`src/rtl/rhs_spi_pkg.sv`:
```
// Shared constants, FSM state type and reply formatting for the RHS SPI
// slave model.
package rhs_spi_pkg;

    localparam logic [1:0]  OP_CONVERT   = 2'b00;
    localparam logic [1:0]  OP_WRITE     = 2'b10;
    localparam logic [1:0]  OP_READ      = 2'b11;
    localparam logic [1:0]  OP_MISC      = 2'b01;

    localparam logic [5:0]  CLEAR_KEY    = 6'b101010;
    localparam int          FRAME_BITS   = 32;
    localparam logic [15:0] WRITE_ACK    = 16'hFFFF;
    localparam logic [7:0]  CHIP_ID_ADDR = 8'd255;

    typedef enum logic [1:0] {
        ST_IDLE,
        ST_SHIFT,
        ST_EXEC,
        ST_WAIT_CS
    } spi_state_t;

    // A CONVERT reply carries the sample in the upper half and the
    // inverted low ten bits in the lower half, so the master can spot
    // bit slips in either half of the frame.
    function automatic logic [31:0] convert_reply(input logic [15:0] ac);
        return {ac, 6'b000000, ~ac[9:0]};
    endfunction

endpackage

```
`src/rtl/rhs_spi_shifter.sv`:
```
// Oversampled SPI front end: synchronises sclk/cs/mosi onto clk, tracks the
// frame with a small FSM, shifts the command in on sclk rises and the reply
// out on sclk falls. frame_valid is high for exactly one clk per complete
// 32-bit frame; aborted frames never raise it.
module rhs_spi_shifter
    import rhs_spi_pkg::*;
#(
    parameter int SYNC_STAGES = 2
) (
    input  logic        clk,
    input  logic        rstn,
    input  logic        sclk,
    input  logic        cs,
    input  logic        mosi,
    input  logic [31:0] tx_word,
    output logic        miso,
    output logic        frame_valid,
    output logic [31:0] rx_word
);

    logic [SYNC_STAGES-1:0] sclk_sync;
    logic [SYNC_STAGES-1:0] cs_sync;
    logic [SYNC_STAGES-1:0] mosi_sync;
    logic                   sclk_d;
    logic                   cs_d;

    logic                   sclk_s;
    logic                   cs_s;
    logic                   mosi_s;
    logic                   sclk_rise;
    logic                   sclk_fall;
    logic                   cs_fall;
    logic                   last_bit;

    spi_state_t             state;
    spi_state_t             state_nxt;

    logic [5:0]             bit_cnt;
    logic [31:0]            rx_sr;
    logic [31:0]            tx_sr;

    assign sclk_s    = sclk_sync[SYNC_STAGES-1];
    assign cs_s      = cs_sync[SYNC_STAGES-1];
    assign mosi_s    = mosi_sync[SYNC_STAGES-1];

    assign sclk_rise = sclk_s & ~sclk_d;
    assign sclk_fall = ~sclk_s & sclk_d;
    assign cs_fall   = ~cs_s & cs_d;
    assign last_bit  = (bit_cnt == 6'(FRAME_BITS - 1));

    // Synchronise the SPI pins and keep one delayed copy for edge detection;
    // cs resets high so an idle bus looks idle straight out of reset.
    always_ff @(posedge clk or negedge rstn) begin
        if (!rstn) begin
            sclk_sync <= '0;
            cs_sync   <= '1;
            mosi_sync <= '0;
            sclk_d    <= 1'b0;
            cs_d      <= 1'b1;
        end else begin
            sclk_sync <= {sclk_sync[SYNC_STAGES-2:0], sclk};
            cs_sync   <= {cs_sync[SYNC_STAGES-2:0], cs};
            mosi_sync <= {mosi_sync[SYNC_STAGES-2:0], mosi};
            sclk_d    <= sclk_s;
            cs_d      <= cs_s;
        end
    end

    // Frame state register.
    always_ff @(posedge clk or negedge rstn) begin
        if (!rstn) begin
            state <= ST_IDLE;
        end else begin
            state <= state_nxt;
        end
    end

    // Frame sequencing: a cs rise before the 32nd sclk rise abandons the
    // frame without ever passing through EXEC.
    always_comb begin
        state_nxt   = state;
        frame_valid = 1'b0;
        case (state)
            ST_IDLE: begin
                if (cs_fall) begin
                    state_nxt = ST_SHIFT;
                end
            end
            ST_SHIFT: begin
                if (cs_s) begin
                    state_nxt = ST_IDLE;
                end else if (sclk_rise && last_bit) begin
                    state_nxt = ST_EXEC;
                end
            end
            ST_EXEC: begin
                frame_valid = 1'b1;
                state_nxt   = ST_WAIT_CS;
            end
            ST_WAIT_CS: begin
                if (cs_s) begin
                    state_nxt = ST_IDLE;
                end
            end
            default: begin
                state_nxt = ST_IDLE;
            end
        endcase
    end

    // Shift registers and bit counter. The reply word is captured at cs
    // fall; zero fill on the way out keeps miso low after bit 0 no matter
    // how many extra sclk falls arrive.
    always_ff @(posedge clk or negedge rstn) begin
        if (!rstn) begin
            bit_cnt <= '0;
            rx_sr   <= '0;
            tx_sr   <= '0;
        end else if (state == ST_IDLE) begin
            if (cs_fall) begin
                bit_cnt <= '0;
                rx_sr   <= '0;
                tx_sr   <= tx_word;
            end
        end else begin
            if (state == ST_SHIFT && sclk_rise && !cs_s) begin
                rx_sr   <= {rx_sr[30:0], mosi_s};
                bit_cnt <= bit_cnt + 6'd1;
            end
            if (sclk_fall) begin
                tx_sr <= {tx_sr[30:0], 1'b0};
            end
        end
    end

    // The raw cs gate forces miso low the moment the master deselects,
    // without waiting for the synchroniser.
    assign miso    = tx_sr[31] & ~cs & (state != ST_IDLE);
    assign rx_word = rx_sr;

endmodule

```
`config.mk`:
```
export PLATFORM = asap7
export DESIGN_NAME = rhs_spi_shifter
export DESIGN_NICKNAME = d
export VERILOG_FILES = /design/src/rtl/rhs_spi_pkg.sv /design/src/rtl/rhs_spi_shifter.sv
export SDC_FILE = /design/constraint.sdc
export NUM_CORES = 1
export LEC_CHECK = 0
export BUFFER_PORTS_ARGS = -buffer_cell BUFx3_ASAP7_75t_R
export CORE_MARGIN = 1
export CORE_UTILIZATION = 33
export CORNER = TC
export DETAILED_ROUTE_END_ITERATION = 6
export PLACE_DENSITY = 0.59
export SLEW_MARGIN = 20
export SYNTH_ARGS = -nofsm -noshare
export SYNTH_HDL_FRONTEND = slang
export SYNTH_SLANG_ARGS = --single-unit
export TNS_END_PERCENT = 1
```
`constraint.sdc`:
```
# times in ps, capacitances in fF
create_clock -name clk -period 420 [get_ports clk]
set_clock_uncertainty 20 [all_clocks]
set_input_delay 42 -clock clk [delete_from_list [all_inputs] [get_ports clk]]
set_output_delay 42 -clock clk [all_outputs]
set_load 5 [all_outputs]
```
==> results of run 1 <==
-- cell families after synthesis --
logic type	synth area share [%]
flops	57.55
simple gates	9.519
xor+xnor	0.6087
other cells	0.08301
compound gates	25.07
buf+inv	7.167
-- routing by layer --
| layer | wire, um | part of all wire, % | track usage, % | up-vias |
|---|---|---|---|---|
| M7 | 0 | 0 | 0 | - |
| M6 | 0 | 0 | 0 | 0 |
| M5 | 32 | 3.5 | 2.036 | 0 |
| M4 | 93 | 10 | 2.922 | 34 |
| M3 | 448 | 48 | 10.86 | 170 |
| M2 | 351 | 38 | 11.86 | 2039 |
| M1 | - | - | - | 1356 |
-- sequential cells by signal (all words and copies together) (netlist names) --
signal	count
sclk_d	1
tx_sr	32
mosi_sync	2
sclk_sync	2
cs_sync	2
state	2
bit_cnt	6
rx_word	32
cs_d	1
-- worst max path at each step --
| stage | start | endpoint | slack, ps | depth (start not counted) |
|---|---|---|---|---|
| after floorplan | state[1] | bit_cnt[5] | 142 | 6 |
| after global placement | state[0] | tx_sr[31] | 97 | 5 |
| after detailed placement | state[0] | tx_sr[31] | 94 | 5 |
| after CTS | state[0] | miso | 30 | 5 |
| after global routing | state[0] | miso | 15 | 5 |
| final | state[0] | miso | 27 | 5 |
-- report_power, final --
part | internal (mW) | switching (mW) | total (mW)
registers | 0.193 | 0.0189 | 0.212
logic | 0.0340 | 0.0417 | 0.0758
clock network | 0.0688 | 0.0736 | 0.142
total | 0.295 | 0.134 | 0.430
-- timing repair --
item                       in CTS  in global routing
setup endpoints to repair       0                  0
hold buffers                   42                  1
hold endpoints to repair       92                  1
-- cell usage in the layout (no fill, tap or decap), drive strengths merged --
cell type  Yosys  final
BUF           21    132
AND5           1      1
OA21           2      2
OR4            3      3
OAI21          3      3
DFFASRHQN     80     80
AND2           5      5
OA211         31     31
NOR2           2      2
XOR2           2      2
INV           47     49
AND3           3      3
AOI21         31     31
TIEHI          1     80
OAI22         33     33
OR3            6      6
NAND2         35     35
AO21           7      7
-- cell type report --
type,count,area (um^2),area share (%)
Sequential cell,80,30.33,44.13
Multi-Input combinational cell,164,18.55,26.99
Timing Repair Buffer,118,9.871,14.36
Tie cell,80,3.499,5.092
Tap cell,92,2.683,3.904
Inverter,47,2.056,2.992
Clock buffer,14,1.589,2.313
Clock inverter,2,0.1458,0.2122
-- critical path, cell delays in order, from the launching register on --
cell	delay, ps
DFFASRHQNx1_ASAP7_75t_R	91
AND2x4_ASAP7_75t_R	49
BUFx6f_ASAP7_75t_R	38
OR3x1_ASAP7_75t_R	38
INVx1_ASAP7_75t_R	10
BUFx3_ASAP7_75t_R	23
==> run summary, run 1 <==
share of the cycle needed by the critical path after routing: 93.46%
total CTS buffers: 9
most frequently used flop master after synthesis: DFFASRHQNx1_ASAP7_75t_R
clock root buffer: BUFx4_ASAP7_75t_R
floorplan row count: 46
slew at the pin closest to its max-slew limit: 248.8 ps
CORE AREA: 156.3 um^2
arrival time of data at the critical path endpoint: 331 ps
outcome: finished with violations
peak fanout along the critical path: 41
failing checks: hold timing
DR vias: 3599
post-synthesis async set-or-reset flop share: 100.0%
First DRT Iteration DRCs: 86
syn_area_per_cell: 0.1683 um^2
vertical die dimension: 14.64 um
# Post-CTS Setup Buffers: 0
diode insertion count for antenna repair: 0
final number of setup-violating endpoints: 0
post-CTS resize count: 0
final core utilization: 43.97%
sum of internal, switching and leakage power: 429.7 uW
start-to-end type of the worst setup path: flip-flop to primary output
layout filler cell count: 756
area after detailed placement: 63.85 um^2
CP Data Required Time: 358 ps
leading cell types by count after synthesis: 80 x DFFASRHQNx1_ASAP7_75t_R, 47 x INVx1_ASAP7_75t_R, 34 x NAND2x1_ASAP7_75t_R, 33 x OAI22x1_ASAP7_75t_R
TritonCTS clock tree: built
DRC viols: 0
non-filler instance count after layout: 597
number of primary I/O pins: 71
total detailed-routing wirelength: 925 um
min setup slack post-route: 27.47 ps
Post-Place Cells: 538
hpwl dp: 629.5 um
Reg-to-Reg End: tx_sr[31]
total leakage power: 47.83 nW
Rel. slew slack: 22.24%
final standard cell area without fillers: 68.72 um^2
via density per instance: 6.028
routed len/inst: 1.549 um
pin count of the biggest net entering global routing: 69
Worst Hold Margin: -6.396 ps
startpoint type of the worst setup path: flip-flop
depth of the worst register-to-register path: 5
reg2reg start: state[0]
buffer levels on the longest clock path: 2
residual overflow from global routing: 0
number of register bits inferred by synthesis: 80
fraction of layout instances using a drive strength above 1: 34.85%
post-synth top area share: 57.55%
endpoint type of the worst setup path: primary output
area grow syn2layout: 30.41%
final worst path period need: 392.5 ps
final weighted congestion in routability-driven placement: 0.5304
port buffer count: 70
wire length of the first global-routing pass: 1557 um
number of global-route vias before repair: 3436
Area contributors post-synth: DFFASRHQNx1_ASAP7_75t_R 58%, OAI22x1_ASAP7_75t_R 9.1%, AOI21x1_ASAP7_75t_R 6.9%
pre-CTS setup slack: 93.56 ps
Highest Clock Rate: 2.548 GHz
htree depth: 3
number of failing hold endpoints at the final stage: 7
Clock Sinks: 80
die area: 214.2 um^2
post-synthesis cell count: 313
overall die width: 14.64 um
max-capacitance violation count: 0
largest vdd supply drop: 1923 uV
HP Class: primary input to asynchronous set/reset pin
TritonRoute pass-1 iters: 3
share of synthesized area occupied by flip-flops and latches: 57.55%
Slew Viols, Final: 0
setup repair after global routing missed its margin: false
Total Routing Usage GR: 5.617%
count of cell types in the netlist: 23
Power per Cell Area: 6253 nW/um^2
effective utilization at floorplan: 33.72%
Worst-path clk slew: 23 ps
cell area after synthesis: 52.69 um^2
total of warnings raised by yosys: 1
count of nets left with antenna violations after detail routing: 0
setup slack of the worst register-to-register path: 90 ps
latest clock arrival within the worst-skew pair: 63 ps
Total Neg Setup Slack: 0 ps
biggest area consumer among synthesized cells: DFFASRHQNx1_ASAP7_75t_R
most used standard cell by instance count after synthesis: DFFASRHQNx1_ASAP7_75t_R
post-layout net count: 537
Power figures use the tool's default switching activity.
==> run 2: changes to the inputs <==
CTS_CLUSTER_DIAMETER = 40   (was default)
REMOVE_ABC_BUFFERS = 1   (was default)
==> run summary, run 2 (synthesis results as in run 1) <==
Total Neg Setup Slack: 0 ps (unchanged)
cells along the critical path: AND2x4, BUFx6f, OR3x1, INVx1, BUFx3
HP Class: primary input to flip-flop
Slew Viols, Final: 0 (unchanged)
Highest Clock Rate: 2.764 GHz (+8.5%)
setup slack of the worst register-to-register path: 70 ps (-20 ps)
share of the cycle needed by the critical path after routing: 86.13% (-7.3 points)
total CTS buffers: 9 (unchanged)
highest metal layer used by the detailed router: M5
Critical Path Max Stage Delay: 91 ps (about the same)
start-to-end type of the worst setup path: flip-flop to primary output
number of global-route vias before repair: 3371 (-1.9%)
number of primary I/O pins: 71 (unchanged)
CORE AREA: 156.3 um^2 (unchanged)
amount of wire on M4 after detailed routing: 99 um (+6.5%)
count of nets left with antenna violations after detail routing: 0 (unchanged)
final standard cell area without fillers: 68.95 um^2 (+0.34%)
setup repair after global routing missed its margin: false
endpoint type of the worst setup path: primary output
wire length of the first global-routing pass: 1583 um (+1.7%)
buffer levels on the longest clock path: 2 (unchanged)
TritonCTS clock tree: built
First DRT Iteration DRCs: 75 (-13%)
sum of internal, switching and leakage power: 434.0 uW (+1.0%)
final weighted congestion in routability-driven placement: 0.5259 (-0.85%)
Rel. slew slack: 39.84% (+18 points)
non-filler instance count after layout: 599 (+0.34%)
effective utilization at floorplan: 33.72% (unchanged)
area grow syn2layout: 30.85%
latest clock arrival within the worst-skew pair: 64 ps (+2 ps)
overall die width: 14.64 um (unchanged)
die area: 214.2 um^2 (unchanged)
Worst-path clk slew: 26 ps (+3 ps)
routed len/inst: 1.586 um (+2.4%)
Clock Sinks: 80 (unchanged)
max-capacitance violation count: 0 (unchanged)
DRC viols: 0 (unchanged)
post-CTS resize count: 0 (unchanged)
sum of routed wire segments on M2: 386 um (+10%)
total detailed-routing wirelength: 950 um (+2.7%)
arrival time of data at the critical path endpoint: 300 ps (-31 ps)
final worst path period need: 361.8 ps (-30.78 ps)
pre-CTS setup slack: 85.17 ps (-8.387 ps)
fraction of layout instances using a drive strength above 1: 35.11% (+0.26 points)
via density per instance: 6.007 (-0.36%)
DR vias: 3598 (-0.028%)
largest vdd supply drop: 1792 uV (-6.8%)
min setup slack post-route: 58.25 ps (+30.78 ps)
Post-Place Cells: 537 (-0.19%)
post-layout net count: 539 (+0.37%)
floorplan row count: 46 (unchanged)
CP Data Required Time: 358 ps (about the same)
total leakage power: 48.12 nW (+0.60%)
master of the slowest instance on the critical path: DFFASRHQNx1_ASAP7_75t_R
TritonRoute pass-1 iters: 3 (unchanged)
clock root buffer: BUFx4_ASAP7_75t_R
slew at the pin closest to its max-slew limit: 192.5 ps (-56.31 ps)
Power per Cell Area: 6295 nW/um^2 (+0.67%)
htree depth: 3 (unchanged)
final core utilization: 44.12% (+0.15 points)
diode insertion count for antenna repair: 0 (unchanged)
vertical die dimension: 14.64 um (unchanged)
Worst Hold Margin: 5.605 ps (+12.00 ps)
area after detailed placement: 63.82 um^2 (about the same)
outcome: completed
Total Routing Usage GR: 5.741% (+0.12 points)
M3 routed WL: 438 um (-2.2%)
peak fanout along the critical path: 61 (+49%)
startpoint type of the worst setup path: flip-flop
hpwl dp: 622.3 um (-1.1%)
residual overflow from global routing: 0 (unchanged)
port buffer count: 70 (unchanged)
pin count of the biggest net entering global routing: 62 (-10%)
most frequent cells in the layout: 80 x DFFASRHQNx1_ASAP7_75t_R, 80 x TIEHIx1_ASAP7_75t_R, 70 x BUFx3_ASAP7_75t_R, 47 x INVx1_ASAP7_75t_R, 46 x BUFx2_ASAP7_75t_R
number of failing hold endpoints at the final stage: 0 (-7)
final number of setup-violating endpoints: 0 (unchanged)
-- run 2: report_power, final --
group	internal (mW)	switching, mW
combinational	0.0345	0.0418
clock	0.0683	0.0780
sequential	0.192	0.0190
total	0.295	0.139
-- run 2: cell type report --
cell class	instances	area, um^2
fillers	770	87.32
clock buffers	12	1.473
tie cells	80	3.499
multi-input cells	164	18.55
clock inverters	4	0.3062
well taps	92	2.683
inverters	47	2.056
flip-flops and latches	80	30.33
repair buffers	120	10.06
-- run 2: worst paths after layout --
path | end | cells after the start | from
min reg2reg | cs_sync[1] | 1 | cs_sync[0]
min | sclk_sync[0] | 4 | sclk
max | miso | 5 | state[0]
min in group asynchronous | cs_sync[1] | 5 | rstn
max reg2reg | tx_sr[31] | 4 | state[0]
max in group asynchronous | tx_sr[31] | 5 | rstn
-- run 2: layer usage --
metal / track usage [%] / up-vias
M5: 1.552 / 0
M1: - / 1360
M4: 3.238 / 27
M6: 0 / 0
M3: 10.47 / 174
M2: 13.13 / 2037
M7: 0 / -
-- run 2: worst max-delay path: cells and delay by family, from the launching register on --
kind / cells / cell delay [ps]
flops: 1 / 91
simple gates: 2 / 74
buf+inv: 3 / 65
-- run 2: timing repair --
action                                 4_1_cts  5_1_grt
endpoints found under the hold margin       75        0
hold buffers                                46        0
setup buffers                                0        0
==> run 3: changes to the inputs <==
BUFFER_PORTS_ARGS = default   (was -buffer_cell BUFx3_ASAP7_75t_R)
DONT_BUFFER_PORTS = 1   (was default)
PLACE_DENSITY = 0.55   (was 0.59)
==> run summary, run 3 (synthesis results as in run 1) <==
outcome: completed
DR vias: 3476 (-3.4%)
reg2reg start: state[0]
slew at the pin closest to its max-slew limit: 158.7 ps (-33.80 ps)
depth of the worst register-to-register path: 6 (+2)
fraction of power consumed by the clock network: 34.8% (+1.1 points)
residual overflow from global routing: 0 (unchanged)
hpwl dp: 610.4 um (-1.9%)
endpoint type of the worst setup path: primary output
busiest metal layer after global routing: M2
diode insertion count for antenna repair: 0 (unchanged)
setup repair after global routing missed its margin: false
most frequent standard cell in the layout excluding fill and tap cells: BUFx2_ASAP7_75t_R
effective utilization at floorplan: 33.72% (unchanged)
clock root buffer: BUFx4_ASAP7_75t_R
buffer levels on the longest clock path: 2 (unchanged)
port buffer count: 0 (-100%)
Gate power share: 17.5% (about the same)
Slew Viols, Final: 0 (unchanged)
Total Routing Usage GR: 5.729% (-0.011 points)
overall die width: 14.64 um (unchanged)
TritonRoute pass-1 iters: 4 (+1)
Seq pwr share: 47.7% (-1.0 points)
total leakage power: 41.04 nW (-15%)
count of nets left with antenna violations after detail routing: 0 (unchanged)
number of failing hold endpoints at the final stage: 0 (unchanged)
number of global-route vias before repair: 3430 (+1.8%)
HP Class: primary input to flip-flop
startpoint type of the worst setup path: flip-flop
most frequent cells in the layout: 82 x BUFx2_ASAP7_75t_R, 80 x DFFASRHQNx1_ASAP7_75t_R, 80 x TIEHIx1_ASAP7_75t_R, 47 x INVx1_ASAP7_75t_R, 34 x NAND2x1_ASAP7_75t_R
Internal Pwr Total: 307.2 uW (+4.1%)
Worst-path clk slew: 24 ps (-2 ps)
vertical die dimension: 14.64 um (unchanged)
fraction of M3 tracks used by global routing: 11.03% (+0.56 points)
CORE AREA: 156.3 um^2 (unchanged)
final weighted congestion in routability-driven placement: 0.5316 (+1.1%)
TritonCTS clock tree: built
# Post-CTS Setup Buffers: 0 (unchanged)
share of total power consumed by net switching: 30.63% (-1.3 points)
DRC viols: 0 (unchanged)
final number of setup-violating endpoints: 0 (unchanged)
latest clock arrival within the worst-skew pair: 63 ps (-2 ps)
pin count of the biggest net entering global routing: 78 (+26%)
die area: 214.2 um^2 (unchanged)
routed len/inst: 1.687 um (+6.4%)
start-to-end type of the worst setup path: flip-flop to primary output
fraction of layout instances using a drive strength above 1: 30.59% (-4.5 points)
launch point of the critical path: state[0]
Total Neg Setup Slack: 0 ps (unchanged)
via density per instance: 6.141 (+2.2%)
Clock Sinks: 80 (unchanged)
Power per Cell Area: 6725 nW/um^2 (+6.8%)
M3 routed WL: 446 um (+1.8%)
M4 Use GR: 2.233% (-1.0 points)
cell depth of the worst hold path: 3 (-1)
CP Data Required Time: 358 ps (about the same)
floorplan row count: 46 (unchanged)
M2 track utilization from global routing: 12.40% (-0.73 points)
amount of wire on M4 after detailed routing: 84 um (-15%)
total detailed-routing wirelength: 955 um (+0.53%)
final worst path period need: 355.6 ps (-6.106 ps)
arrival time of data at the critical path endpoint: 294 ps (-6 ps)
Sw Pwr: 135.7 uW (-2.2%)
First DRT Iteration DRCs: 84 (+12%)
largest vdd supply drop: 1751 uV (-2.3%)
number of buffers inserted by hold repair at cts: 82 (+78%)
total CTS buffers: 9 (unchanged)
wire length of the first global-routing pass: 1580 um (-0.19%)
post-layout net count: 506 (-6.1%)
share of the cycle needed by the critical path after routing: 84.68% (-1.5 points)
max-capacitance violation count: 0 (unchanged)
Rel. slew slack: 50.40% (+11 points)
sum of internal, switching and leakage power: 442.9 uW (+2.0%)
Highest Clock Rate: 2.812 GHz (+1.7%)
area grow syn2layout: 24.99%
sum of routed wire segments on M2: 381 um (-1.3%)
peak fanout along the critical path: 61 (unchanged)
number of primary I/O pins: 71 (unchanged)
hold wc startpoint: tx_word[31]
htree depth: 3 (unchanged)
[run 3: power by group through the flow]
| stage | Combinational, mW | Sequential [mW] | Clock (mW) |
|---|---|---|---|
| 2_1_floorplan | 0.0496 | 0.214 | 0 |
| 3_3_place_gp | 0.0559 | 0.216 | 0 |
| 3_5_place_dp | 0.0569 | 0.216 | 0 |
| 4_1_cts | 0.0777 | 0.212 | 0.158 |
| 5_1_grt | 0.0822 | 0.213 | 0.164 |
| 6_report | 0.0773 | 0.211 | 0.154 |
[run 3: cell type report]
type	count	area, um^2
tie	80	3.499
tap	92	2.683
multi-input combinational	164	18.55
sequential	80	30.33
inverter	47	2.056
fill	802	90.41
clock buffer	15	1.823
clock inverter	1	0.07290
timing repair buffer	87	6.853
[run 3: through the flow]
step / cells / utilization, % / area [um^2] / hold WS [ps] / setup slack (ps)
after floorplan: 371 / - / 54.43 / -4.668 / 0.3219
after global placement: 468 / 36.98 / 57.78 / 2.326 / 105.9
after detailed placement: 468 / 36.98 / 57.78 / 2.480 / 102.9
after CTS: 566 / 42.14 / 65.86 / 3.417 / 55.98
after global routing: 566 / 42.14 / 65.86 / 0.5253 / 50.25
final: 566 / 42.14 / 65.86 / 6.050 / 64.36
[run 3: critical path, cell delays in order, from the launching register on]
cell and delay [ps]:
DFFASRHQNx1_ASAP7_75t_R 91, AND2x4_ASAP7_75t_R 35, BUFx6f_ASAP7_75t_R 24, OR3x1_ASAP7_75t_R 40
INVx1_ASAP7_75t_R 27
[run 3: worst paths after layout]
kind	slack [ps]	endpoint
max	64	miso
min	6	tx_sr[31]
max reg2reg	89	tx_sr[21]
min reg2reg	26	cs_sync[1]
max in group asynchronous	299	tx_sr[24]
min in group asynchronous	24	cs_d
[run 3: routing by layer]
metal  up-vias  share of wire [%]
M1        1294                  -
M2        2011                 40
M3         135                 47
M4          34                8.8
M5           2                4.4
M6           0                  0
M7           -                  0
